==> config.mk <==
export PLATFORM = asap7
export DESIGN_NAME = scoreboard_alloc
export DESIGN_NICKNAME = d
export VERILOG_FILES = /design/src/rtl/scoreboard_alloc_pkg.sv /design/src/rtl/priorityEncoder.sv /design/src/rtl/scoreboard_alloc.sv
export SDC_FILE = /design/constraint.sdc
export NUM_CORES = 1
export LEC_CHECK = 0
export ABC_AREA = 1
export ABC_CLOCK_PERIOD_IN_PS = 365
export BUFFER_PORTS_ARGS = -buffer_cell BUFx2_ASAP7_75t_R
export CAP_MARGIN = 20
export CORE_ASPECT_RATIO = 1.25
export CORE_MARGIN = 3
export CORE_UTILIZATION = 38
export CORNER = TC
export DETAILED_ROUTE_END_ITERATION = 16
export HOLD_SLACK_MARGIN = 6.0
export SLEW_MARGIN = 20
export SYNTH_ARGS = -nofsm -noshare
export SYNTH_HDL_FRONTEND = slang
export SYNTH_HIERARCHICAL = 1
export SYNTH_MINIMUM_KEEP_SIZE = 0
export SYNTH_SLANG_ARGS = --single-unit
==> constraint.sdc <==
# times in ps, capacitances in fF
create_clock -name clk -period 365 [get_ports clk]
set_input_delay 73 -clock clk [delete_from_list [all_inputs] [get_ports clk]]
set_output_delay 73 -clock clk [all_outputs]
set_load 2 [all_outputs]
==> src/rtl/scoreboard_alloc_pkg.sv <==
// Shared buffet scoreboard definitions: default slot count, payload width,
// index-width helper and the per-cycle release classification.
package scoreboard_alloc_pkg;

  // Default number of outstanding buffet fill/read requests tracked.
  localparam int SCOREBOARD_SIZE = 8;

  // Default width of the request metadata held per slot.
  localparam int SB_DATA_WIDTH = 32;

  // Index width for a scoreboard of n slots.
  // n is never below 2, so this is simply ceil(log2(n)).
  function automatic int sb_idx_width(input int n);
    return (n < 2) ? 1 : $clog2(n);
  endfunction

  // What a release request does in the current cycle.
  typedef enum logic [1:0] {
    REL_NONE = 2'd0,  // no release presented
    REL_HIT  = 2'd1,  // release of an occupied slot: frees it
    REL_MISS = 2'd2   // release of a free or out-of-range slot: error pulse
  } rel_kind_e;

endpackage

==> src/rtl/priorityEncoder.sv <==
// Priority encoder: returns the index of the highest set bit of req.
// When no bit is set the output is 0; callers must qualify it themselves.
module priorityEncoder #(
  parameter  int WIDTH     = 8,
  localparam int OUT_WIDTH = (WIDTH < 2) ? 1 : $clog2(WIDTH)
) (
  input  logic [WIDTH-1:0]     req,
  output logic [OUT_WIDTH-1:0] enc
);

  // Ascending scan so the highest set bit is the last one written.
  always_comb begin
    enc = '0;
    for (int i = 0; i < WIDTH; i++) begin
      if (req[i]) begin
        enc = OUT_WIDTH'(i);
      end
    end
  end

endmodule

==> src/rtl/scoreboard_alloc.sv <==
// Scoreboard slot allocator for outstanding buffet fill/read requests.
//
// Owns the occupancy vector and a per-slot payload register array.
// Allocate hands out the highest-indexed free slot and stores the request
// metadata there; release frees a slot and returns its metadata the same
// cycle.
//
// Handshake: an allocate fires on a rising edge where alloc_valid and
// alloc_ready are both high; alloc_idx names the slot granted by that edge.
// alloc_ready depends only on registered state (it is !full), so the
// requester may hold alloc_valid/alloc_data until it sees alloc_ready.
// rel_valid has no ready: a release is always accepted, and a release of a
// slot that is not occupied is reported by a one-cycle rel_err pulse on the
// following cycle.
//
// There is no bypass from release to allocate: a slot freed at an edge is
// first visible to the encoder in the following cycle.
module scoreboard_alloc
  import scoreboard_alloc_pkg::*;
#(
  parameter  int SB_SIZE    = SCOREBOARD_SIZE,
  parameter  int DATA_WIDTH = SB_DATA_WIDTH,
  localparam int IDX_WIDTH  = sb_idx_width(SB_SIZE)
) (
  input  logic                  clk,
  input  logic                  reset,
  input  logic                  alloc_valid,
  input  logic [DATA_WIDTH-1:0] alloc_data,
  output logic                  alloc_ready,
  output logic [IDX_WIDTH-1:0]  alloc_idx,
  input  logic                  rel_valid,
  input  logic [IDX_WIDTH-1:0]  rel_idx,
  output logic [DATA_WIDTH-1:0] rel_data,
  output logic                  rel_err,
  output logic [SB_SIZE-1:0]    occupancy,
  output logic [IDX_WIDTH:0]    count,
  output logic                  full,
  output logic                  empty
);

  // Slot count expressed in the count's width for compares.
  localparam logic [IDX_WIDTH:0] SB_SIZE_C = (IDX_WIDTH+1)'(SB_SIZE);

  // Registered state.
  logic [SB_SIZE-1:0]    occ_q;
  logic [IDX_WIDTH:0]    count_q;
  logic                  rel_err_q;
  logic [DATA_WIDTH-1:0] payload [SB_SIZE];

  // Per-cycle decode.
  logic                  alloc_fire;
  logic                  rel_in_range;
  logic [IDX_WIDTH-1:0]  rel_sel;
  rel_kind_e             rel_kind;
  logic                  rel_hit;
  logic                  rel_miss;
  logic [SB_SIZE-1:0]    occ_free;
  logic [SB_SIZE-1:0]    occ_next;

  // Free-slot selection: highest free slot of the registered occupancy.
  assign occ_free = ~occ_q;

  priorityEncoder #(
    .WIDTH (SB_SIZE)
  ) u_free_enc (
    .req (occ_free),
    .enc (alloc_idx)
  );

  // Status decoded from the registered count only.
  assign full        = (count_q == SB_SIZE_C);
  assign empty       = (count_q == '0);
  assign alloc_ready = !full;
  assign alloc_fire  = alloc_valid && alloc_ready;

  // Out-of-range indices (non-power-of-2 sizes) are steered to slot 0 for
  // the read path, and classified as a miss below.
  assign rel_in_range = ({1'b0, rel_idx} < SB_SIZE_C);
  assign rel_sel      = rel_in_range ? rel_idx : '0;

  // Classify this cycle's release request.
  always_comb begin
    rel_kind = REL_NONE;
    if (rel_valid) begin
      if (rel_in_range && occ_q[rel_sel]) begin
        rel_kind = REL_HIT;
      end else begin
        rel_kind = REL_MISS;
      end
    end
  end

  assign rel_hit  = (rel_kind == REL_HIT);
  assign rel_miss = (rel_kind == REL_MISS);

  // Release read port: combinational payload of the addressed slot.
  assign rel_data = payload[rel_sel];

  // Next occupancy: set the granted slot, clear the released slot. The two
  // can never coincide since one is free and the other occupied.
  always_comb begin
    occ_next = occ_q;
    if (alloc_fire) begin
      occ_next[alloc_idx] = 1'b1;
    end
    if (rel_hit) begin
      occ_next[rel_sel] = 1'b0;
    end
  end

  // Occupancy register.
  always_ff @(posedge clk) begin
    if (reset) begin
      occ_q <= '0;
    end else begin
      occ_q <= occ_next;
    end
  end

  // Occupied-slot counter: allocate and release in one cycle cancel out.
  always_ff @(posedge clk) begin
    if (reset) begin
      count_q <= '0;
    end else begin
      unique case ({alloc_fire, rel_hit})
        2'b10:   count_q <= count_q + 1'b1;
        2'b01:   count_q <= count_q - 1'b1;
        default: count_q <= count_q;
      endcase
    end
  end

  // Error pulse for a release that found nothing to free.
  always_ff @(posedge clk) begin
    if (reset) begin
      rel_err_q <= 1'b0;
    end else begin
      rel_err_q <= rel_miss;
    end
  end

  // Payload storage; not reset, contents of free slots are don't-care.
  always_ff @(posedge clk) begin
    if (alloc_fire) begin
      payload[alloc_idx] <= alloc_data;
    end
  end

  assign occupancy = occ_q;
  assign count     = count_q;
  assign rel_err   = rel_err_q;

`ifndef SYNTHESIS
  // The counter must always agree with the occupancy vector.
  a_count_matches_occ : assert property (
    @(posedge clk) disable iff (reset)
      count_q == ($countones(occ_q))
  );

  // An allocate must never be granted while full.
  a_no_alloc_when_full : assert property (
    @(posedge clk) disable iff (reset)
      !(alloc_fire && full)
  );
`endif

endmodule
==> results of run 1 <==
[layout make-up]
cell class	count	area (um2)
inverter	40	2.00
sequential	269	78.4
multi-input combinational	796	79.1
clock buffer	25	6.08
tap	172	5.02
fill	2101	253
clock inverter	2	0.219
timing repair buffer	154	14.9
[sequential cells by signal, indices dropped and copies added, names as in the netlist]
register and flops:
payload 256, occupancy 8, count 4, rel_err 1
[what timing repair did]
action | 4_1_cts | 5_1_grt
resized for setup | 0 | 13
endpoints found under the hold margin | 0 | 0
endpoints found under the setup margin | 0 | 26
[routing by layer]
metal,up-vias,part of all wire (%)
M1,4235,-
M2,5804,42
M3,406,46
M4,74,8.5
M5,2,3.3
M6,0,0
M7,-,0
[power by group]
part           switching (uW)  internal, uW  leakage [uW]  total, uW
combinational             159           204         0.101        363
clock                     305           347       0.00956        652
sequential                105          1070        0.0590       1180
[cell usage after synthesis (2+ instances only)]
cell type / n
AND3x2: 5
AND2x4: 2
DFFHQNx1: 269
NOR2x2: 2
BUFx2: 31
AND2x2: 2
OA21x2: 17
BUFx3: 30
AND3x1: 13
AO21x1: 171
BUFx6f: 4
OAI22x1: 96
INVx1: 31
AO21x2: 85
BUFx12f: 20
NAND3x1: 2
NAND2x1: 6
AOI21x1: 11
OR5x1: 32
NOR2x1: 333
INVx2: 8
OAI21x1: 13
[critical path: stages]
cell	delay [ps]
BUFx2	22
BUFx6f	21
AND3x1	17
INVx2	21
BUFx6f	31
OAI22x1	13
OR5x1	55
BUFx2	29
[stage by stage]
stage	area (um2)	instances	setup WS, ps	power (uW)	hold WS (ps)
floorplan	170	1190	11.0	1490	54.5
global placement	179	1431	4.78	1570	56.9
detailed placement	179	1431	1.90	1570	57.9
CTS	185	1458	0.698	2210	7.52
global route	186	1458	0.0878	2250	7.73
finish	186	1458	5.55	2190	10.4
[kinds of logic (layout without fill, tap and decap cells)]
group | Yosys count | after routing | synth area share (%)
DFF | 269 | 269 | 46.1
buffers and inverters | 125 | 221 | 7.41
adders and majority gates | 1 | 1 | 0.120
xor gates and xnor gates | 2 | 2 | 0.189
AOI/OAI and AO/OA | 393 | 393 | 24.8
and+or+nand+nor | 400 | 400 | 21.4
[final timing paths]
path,cells past startpoint,slack [ps],from,endpoint
max reg2reg,8,32,count[2],payload[7][15]
min,2,10,rel_valid,rel_err
max,8,6,rel_idx[2],rel_data[9]
min reg2reg,1,57,count[1],count[1]
==> metrics.md, run 1 <==
| Metric | Value |
|---|---|
| Site Rows | `86` |
| Top Ports | `90` |
| Outcome | `finished clean` |
| Die Y | `29.7 um` |
| Synth area leader | `DFFHQNx1` |
| Fin crit share | `98.5%` |
| Top-area cell type share of the netlist area | `46.1%` |
| Total gr overflow | `0` |
| Mean Syn Cell Area | `0.143 um2` |
| Commonest cells after routing, fill and taps aside | `333 x NOR2x1, 269 x DFFHQNx1, 171 x AO21x1, 96 x OAI22x1, 92 x BUFx2` |
| DR WL M4 | `322 um` |
| Async SR Flop Fraction | `0%` |
| Relative slew slack | `56.6%` |
| Wire length on M3 | `1750 um` |
| Synthesis Warnings | `33` |
| Final Net Count | `1317` |
| M3 usage | `11.7%` |
| Syn nets | `1230` |
| Router iterations before antenna repair | `4` |
| DRT iter0 DRCs | `247` |
| RSZ-0062 raised after global routing | `false` |
| Core area | `439 um2` |
| Yosys cell types | `29` |
| Clock skew | `9.23 ps` |
| GPL Wtd Cong | `0.554` |
| Setup tns final | `0 ps` |
| WL M2 | `1580 um` |
| Worst-Margin Slew | `139 ps` |
| Reg clk slew, reported paths | `17 ps` |
| Maximum number of pins on one net before global-route repair | `66` |
| HP Class | `in2reg` |
| Critical path fanouts, max | `8` |
| Power per standard cell area | `11800 mW/mm2` |
| VDD IR max | `0.00395 V` |
| Worst-case clock buffer depth | `3` |
| Kind of end point of the critical path | `output port` |
| Largest cells by area after synthesis | `DFFHQNx1 46%, NOR2x1 17%, AO21x1 8.8%, OAI22x1 8.2%, AO21x2 5.1%` |
| Fin. Hold Viols | `0` |
| Dpl hpwl | `2550 um` |
| Die area | `739 um2` |
| Startpoint Class | `input pin` |
| I/O Buffers | `89` |
| Hold Buf Count CTS | `0` |
| Die Width | `24.9 um` |
| H-tree depth | `1` |
| Most used DFF post-synth | `DFFHQNx1` |
| Initial Util | `38.8%` |
| Drt wl/cell | `2.59 um` |
| CTS tree | `done` |
| Yosys reg bits | `269` |
| Drt drc | `0` |
| Fraction of layout cells with a size suffix above 1 | `24.0%` |
| Finished Core Util | `42.3%` |
| Final wirelength | `3780 um` |
| Leakage power | `0.170 uW` |
| Max Fclk | `2.78 GHz` |
| # diodes | `0` |
| First-pass GRT wire length | `5690 um` |
| GRT busiest layer | `M2` |
| Vias | `10521` |
| CTS sink count | `269` |
| GR Util M2 | `13.6%` |
| Clock root cell | `BUFx8` |
| M4 GRT Util | `2.16%` |
| Post CTS Setup Buffer Count | `0` |
| Max-cap violations | `0` |
| # setup viols final | `0` |
| Vias per std cell | `7.22` |
| Fin crit period | `359 ps` |
| Commonest non-fill, non-tap cell in the layout | `NOR2x1` |
| Vias in the first global route | `9585` |
| WP data required | `292 ps` |
| Post-Syn Instances | `1190` |
| Sequential area share after synthesis | `46.1%` |
| Crit Path Class | `in2out` |
| GRT Total Usage | `5.98%` |
| Arrival time worst endpoint | `286 ps` |
| ANT nets after route | `0` |
| Final slew viol count | `0` |
| CTS Buf Count | `16` |
| Syn-to-layout area delta | `9.16%` |
| Worst-Skew Late Latency | `86 ps` |
| Mapped cell area | `170 um2` |
No activity file was read; power rests on OpenSTA's default activity.
==> inputs of run 2 (changes only) <==
--- a/config.mk
+++ b/config.mk
@@ -15,6 +15,7 @@
 export CORNER = TC
 export DETAILED_ROUTE_END_ITERATION = 16
 export HOLD_SLACK_MARGIN = 6.0
+export PLACE_DENSITY = 0.57
 export SLEW_MARGIN = 20
 export SYNTH_ARGS = -nofsm -noshare
 export SYNTH_HDL_FRONTEND = slang
==> run 2 against run 1 <==
  * First-iteration DRC count is 2.4% higher
  * Non-clock buffer count shrank 4
  * Register-to-register slack better by 3 ps
  * Die area did not move
  * Combinational power is essentially flat
  * Fmax increased by 0.95%
  * Critical endpoint is now rel_data[5]
  * Final cell count is 0.34% lower
  * Critical path depth did not move
  * Worst hold slack better by 5.5 ps
==> metrics.md, run 2 (synthesis results as in run 1) <==
| Metric | Value |
|---|---|
| Outcome | `finished clean` |
| Critical path fanouts, max | `11 (+3)` |
| Drt drc | `0 (unchanged)` |
| Total power | `2230 uW (+1.7%)` |
| Die Width | `24.9 um (unchanged)` |
| Vias in the first global route | `9785 (+2.1%)` |
| Initial Util | `38.8% (unchanged)` |
| Worst-Margin Slew | `124 ps (-15.1 ps)` |
| Site Rows | `86 (unchanged)` |
| Die area | `739 um2 (unchanged)` |
| M3 usage | `11.5% (-0.25 points)` |
| Clock network power share | `31.1% (+1.4 points)` |
| Leakage power | `0.169 uW (-0.38%)` |
| Reg with most FFs | `payload` |
| Sequential Power Share | `52.7% (-1.0 points)` |
| Multi-input gate area | `79.1 um2 (unchanged)` |
| Sw frac | `25.8% (-0.091 points)` |
| Net Sw Power | `576 uW (+1.3%)` |
| Clock skew | `9.41 ps (+0.182 ps)` |
| Max-cap violations | `0 (unchanged)` |
| M4 GRT Util | `2.00% (-0.16 points)` |
| Router iterations before antenna repair | `5 (+1)` |
| GRT busiest layer | `M2` |
| Worst R2R Setup Slack | `34 ps (+3 ps)` |
| Fin. Hold Viols | `0 (unchanged)` |
| Worst-case clock buffer depth | `3 (unchanged)` |
| Comb pwr share | `16.2% (-0.3 points)` |
| Number of flip-flops in the largest register | `256 (unchanged)` |
| ANT nets after route | `0 (unchanged)` |
| Fraction of layout cells with a size suffix above 1 | `23.7% (-0.22 points)` |
| Core area | `439 um2 (unchanged)` |
| Inst Count DP | `1427 (-0.28%)` |
| GPL Wtd Cong | `0.547 (-1.2%)` |
| Power per standard cell area | `12000 mW/mm2 (+1.8%)` |
| VDD IR max | `0.00428 V (+8.1%)` |
| Worst-Skew Late Latency | `86 ps (about the same)` |
| Syn-to-layout area delta | `9.09% (about the same)` |
| Clock root cell | `BUFx8` |
| Arrival time worst endpoint | `283 ps (-3 ps)` |
| Setup tns final | `0 ps (unchanged)` |
| Commonest cells after routing, fill and taps aside | `333 x NOR2x1, 269 x DFFHQNx1, 171 x AO21x1, 96 x OAI22x1, 91 x BUFx2` |
| CTS tree | `done` |
| Fill cells | `2109 (+0.38%)` |
| Final Net Count | `1313 (-0.30%)` |
| RSZ-0062 raised after global routing | `false` |
| Die Y | `29.7 um (unchanged)` |
| Max Fclk | `2.81 GHz (+0.95%)` |
| Post CTS Setup Buffer Count | `0 (unchanged)` |
| GRT Total Usage | `6.03% (+0.048 points)` |
| DR WL M4 | `315 um (-2.2%)` |
| HP Class | `in2reg` |
| Maximum number of pins on one net before global-route repair | `53 (-20%)` |
| Register area | `78.4 um2 (unchanged)` |
| Relative slew slack | `61.3% (+4.7 points)` |
| CTS Buf Count | `16 (unchanged)` |
| Cell internal pwr | `1650 uW (+1.8%)` |
| Fin crit share | `97.5% (-0.93 points)` |
| DRT iter0 DRCs | `253 (+2.4%)` |
| # diodes | `0 (unchanged)` |
| Startpoint Class | `input pin` |
| WL M2 | `1600 um (+1.1%)` |
| First-pass GRT wire length | `5710 um (+0.42%)` |
| Dpl hpwl | `2550 um (about the same)` |
| Crit Path Class | `in2out` |
| Final slew viol count | `0 (unchanged)` |
| DP Worst Slack | `5.12 ps (+3.22 ps)` |
| Total gr overflow | `0 (unchanged)` |
| WP data required | `292 ps (about the same)` |
| Finished Core Util | `42.3% (about the same)` |
| H-tree depth | `1 (unchanged)` |
| GR Util M2 | `14.1% (+0.44 points)` |
| I/O Buffers | `89 (unchanged)` |
| Final wirelength | `3810 um (+0.77%)` |
| CTS sink count | `269 (unchanged)` |
| PnR worst setup slack | `8.94 ps (+3.39 ps)` |
| Reg clk slew, reported paths | `15 ps (-2 ps)` |
| Vias per std cell | `7.33 (+1.6%)` |
| Drt wl/cell | `2.62 um (+1.1%)` |
| Final Non-Filler Cells | `1453 (-0.34%)` |
| Commonest non-fill, non-tap cell in the layout | `NOR2x1` |
| Fin crit period | `356 ps (-3.39 ps)` |
| Wire length on M3 | `1740 um (-0.91%)` |
| # setup viols final | `0 (unchanged)` |
| Kind of end point of the critical path | `output port` |
| Top Ports | `90 (unchanged)` |
| Vias | `10654 (+1.3%)` |
-- run 2: cell types whose count changed in the layout (fill, tap and decap cells not counted), moves of 2 or more --
| cell | delta |
|---|---|
| BUFx12f | -3 |
| BUFx10 | -2 |
| INVx3 | -5 |
| BUFx6f | +6 |
| BUFx24 | +2 |
| BUFx4f | -6 |
| INVx2 | +5 |
| BUFx3 | -2 |
-- run 2: critical path, stage by stage --
cell and delay [ps]:
BUFx2 19, BUFx6f 20, AND3x1 19, INVx2 21, BUFx6f 29, NOR2x1 15
OR5x1 47, BUFx2 24
-- run 2: path summary, 6_finish.rpt --
path              depth (start not counted)              to       start
setup / recovery                          8     rel_data[5]  rel_idx[0]
hold / removal                            2         rel_err   rel_valid
setup reg to reg                          9  payload[2][19]    count[0]
hold reg to reg                           1        count[1]    count[1]
-- run 2: timing repair --
| action | 4_1_cts | 5_1_grt |
|---|---|---|
| hold buffers | 0 | 0 |
| resized for setup | 0 | 3 |
| setup endpoints to repair | 0 | 8 |
-- run 2: final cells by class --
type / count / area share, %
inverters: 40 / 1.05
clock buffers: 23 / 3.47
repair buffers: 150 / 7.61
clock inverters: 3 / 0.291
multi-input cells: 796 / 42.6
well taps: 172 / 2.70
flip-flops and latches: 269 / 42.3
-- run 2: metrics by stage --
| step | hold WS, ps | instance area [um2] |
|---|---|---|
| final | 15.9 | 186 |
| after global placement | 57.4 | 179 |
| after detailed placement | 57.6 | 179 |
| after global routing | 13.0 | 186 |
| after floorplan | 54.5 | 170 |
| after CTS | 13.5 | 186 |
-- run 2: power by group through the flow --
| stage | clock, uW | combinational (uW) | sequential [uW] |
|---|---|---|---|
| finish | 693 | 361 | 1180 |
| global route | 727 | 383 | 1180 |
| CTS | 701 | 366 | 1180 |
| detailed placement | 0 | 363 | 1210 |
| global placement | 0 | 362 | 1210 |
| floorplan | 0 | 296 | 1200 |
-- run 2: metal layers --
layer / part of all wire, % / up-vias
M5: 4.2 / 2
M1: - / 4225
M2: 42 / 5958
M3: 46 / 386
M4: 8.3 / 83
M7: 0 / -
M6: 0 / 0
==> inputs of run 3 (changes only) <==
--- a/config.mk
+++ b/config.mk
@@ -11,11 +11,11 @@
 export CAP_MARGIN = 20
 export CORE_ASPECT_RATIO = 1.25
 export CORE_MARGIN = 3
-export CORE_UTILIZATION = 38
+export CORE_UTILIZATION = 45
 export CORNER = TC
 export DETAILED_ROUTE_END_ITERATION = 16
 export HOLD_SLACK_MARGIN = 6.0
-export PLACE_DENSITY = 0.57
+export PLACE_DENSITY = 0.65
 export SLEW_MARGIN = 20
 export SYNTH_ARGS = -nofsm -noshare
 export SYNTH_HDL_FRONTEND = slang
==> run 3 against run 2 <==
  * Flip-flop and latch count did not move
  * Critical path depth stayed put
  * Utilization increased by 7.5 points
  * Wire length down 3.4%
  * Combinational power about the same
  * Largest power group unchanged
==> metrics.md, run 3 (synthesis results as in run 1) <==
| Metric | Value |
|---|---|
| # diodes | `0 (unchanged)` |
| Hold Path Depth | `2 (unchanged)` |
| Total power | `2180 uW (-2.5%)` |
| Worst-Skew Late Latency | `85 ps (about the same)` |
| Reg2reg start | `count[2]` |
| GRT Total Usage | `6.55% (+0.53 points)` |
| DP Worst Slack | `3.76 ps (-1.37 ps)` |
| Total gr overflow | `0 (unchanged)` |
| Number of flip-flops in the largest register | `256 (unchanged)` |
| DP Area | `178 um2 (-0.44%)` |
| Syn-to-layout area delta | `8.16%` |
| Relative slew slack | `56.9% (-4.4 points)` |
| Reg with most FFs | `payload` |
| Arrival time worst endpoint | `285 ps (+2 ps)` |
| Worst Hold End | `rel_err` |
| Worst-case clock buffer depth | `3 (unchanged)` |
| VDD IR max | `0.00410 V (-4.2%)` |
| GPL Wtd Cong | `0.545 (-0.48%)` |
| Fin crit share | `98.1% (+0.52 points)` |
| Core area | `370 um2 (-16%)` |
| Crit Path Class | `in2out` |
| Dpl hpwl | `2500 um (-2.1%)` |
| CP startpoint | `rel_idx[0]` |
| Maximum number of pins on one net before global-route repair | `51 (-3.8%)` |
| Worst-Margin Slew | `138 ps (+14.2 ps)` |
| Final wirelength | `3680 um (-3.4%)` |
| CTS sink count | `269 (unchanged)` |
| Clock skew | `8.37 ps (-1.04 ps)` |
| Max Fclk | `2.79 GHz (-0.53%)` |
| CTS tree | `done` |
| Power per standard cell area | `11800 mW/mm2 (-1.6%)` |
| Critical path fanouts, max | `7 (-4)` |
| Initial Util | `46.0% (+7.2 points)` |
| Vias in the first global route | `9858 (+0.75%)` |
| Commonest non-fill, non-tap cell in the layout | `NOR2x1` |
| Fin crit period | `358 ps (+1.89 ps)` |
| Top Ports | `90 (unchanged)` |
| Site Rows | `79 (-8.1%)` |
| Fraction of layout cells with a size suffix above 1 | `23.7% (-0.078 points)` |
| Drt drc | `0 (unchanged)` |
| Router iterations before antenna repair | `4 (-1)` |
| H-tree depth | `1 (unchanged)` |
| ANT nets after route | `0 (unchanged)` |
| Vias per std cell | `7.34 (+0.16%)` |
| Kind of end point of the critical path | `output port` |
| Drt wl/cell | `2.56 um (-2.4%)` |
| RSZ-0062 raised after global routing | `true` |
| Max-cap violations | `0 (unchanged)` |
| Startpoint Class | `input pin` |
| Worst R2R Setup Slack | `27 ps (-7 ps)` |
| Worst hold path startpoint | `rel_valid` |
| R2R Path End | `payload[5][22]` |
| Fin. Hold Viols | `0 (unchanged)` |
| DRT iter0 DRCs | `201 (-21%)` |
| Final slew viol count | `0 (unchanged)` |
| Fin area | `184 um2 (-0.86%)` |
| I/O Buffers | `89 (unchanged)` |
| Hold Buf Count CTS | `0 (unchanged)` |
| HP Class | `in2reg` |
| PnR worst setup slack | `7.05 ps (-1.89 ps)` |
| Reg clk slew, reported paths | `16 ps (about the same)` |
| Clock root cell | `BUFx8` |
| Commonest cells after routing, fill and taps aside | `333 x NOR2x1, 269 x DFFHQNx1, 171 x AO21x1, 96 x OAI22x1, 91 x BUFx2` |
| Outcome | `finished clean` |
| WHS | `13.9 ps (-1.98 ps)` |
| Reg2Reg Depth | `8 (-1)` |
| Die Y | `27.7 um (-6.5%)` |
| Die Width | `23.4 um (-6.2%)` |
| First-pass GRT wire length | `5560 um (-2.7%)` |
| # setup viols final | `0 (unchanged)` |
| Vias | `10568 (-0.81%)` |
| Die area | `649 um2 (-12%)` |
| Final Net Count | `1313 (unchanged)` |
| Leakage power | `0.167 uW (-1.2%)` |
| CTS Buf Count | `16 (unchanged)` |
| Fill cells | `1877 (-11%)` |
| WP data required | `292 ps (about the same)` |
run 3: cell count changes in the layout (fill, tap and decap cells not counted), sizes merged:
cell,change
INV,+1
CKINVDC,-1
run 3: final cells by class:
class	instances	area [um2]	share of cell area, %
clock buffer	23	5.80	3.15
clock inverter	3	0.292	0.158
inverter	40	1.95	1.06
multi-input combinational	796	79.1	43.0
sequential	269	78.4	42.6
tap	158	4.61	2.50
timing repair buffer	150	13.8	7.52
run 3: worst max-delay path by stage:
stage / end
floorplan: rel_data[13]
finish: rel_data[25]
detailed placement: count[2]
CTS: rel_data[19]
global route: rel_data[0]
global placement: rel_data[17]
run 3: timing repair:
action / in CTS / in global routing
setup endpoints to repair: 0 / 8
setup buffers: 0 / 0
endpoints found under the hold margin: 0 / 0
resized for setup: 0 / 4
run 3: per-stage QoR:
step / setup TNS [ps] / utilization, % / cells
after floorplan: 0 / - / 1190
after global placement: 0 / 48.1 / 1412
after detailed placement: 0 / 48.1 / 1412
after CTS: 0 / 49.7 / 1438
after global routing: -0.390 / 49.8 / 1439
final: 0 / 49.8 / 1439
run 3: power breakdown:
| group | internal (uW) | total [uW] | switching [uW] |
|---|---|---|---|
| combinational | 202 | 360 | 158 |
| sequential | 1070 | 1180 | 105 |
| clock | 334 | 637 | 303 |
| total | 1610 | 2180 | 566 |
run 3: metal layers:
layer / GRT usage [%] / routed length (um) / part of all wire [%]
M5: 1.72 / 137 / 3.7
M2: 14.9 / 1520 / 41
M4: 2.19 / 301 / 8.2
M6: 0 / 0 / 0
M7: 0 / 0 / 0
M3: 13.0 / 1730 / 47
run 3: critical path: stages:
cell     delay [ps]
BUFx2            17
INVx1            18
AND3x1           22
INVx2            21
BUFx3            35
OAI22x1          19
OR5x1            48
BUFx2            25
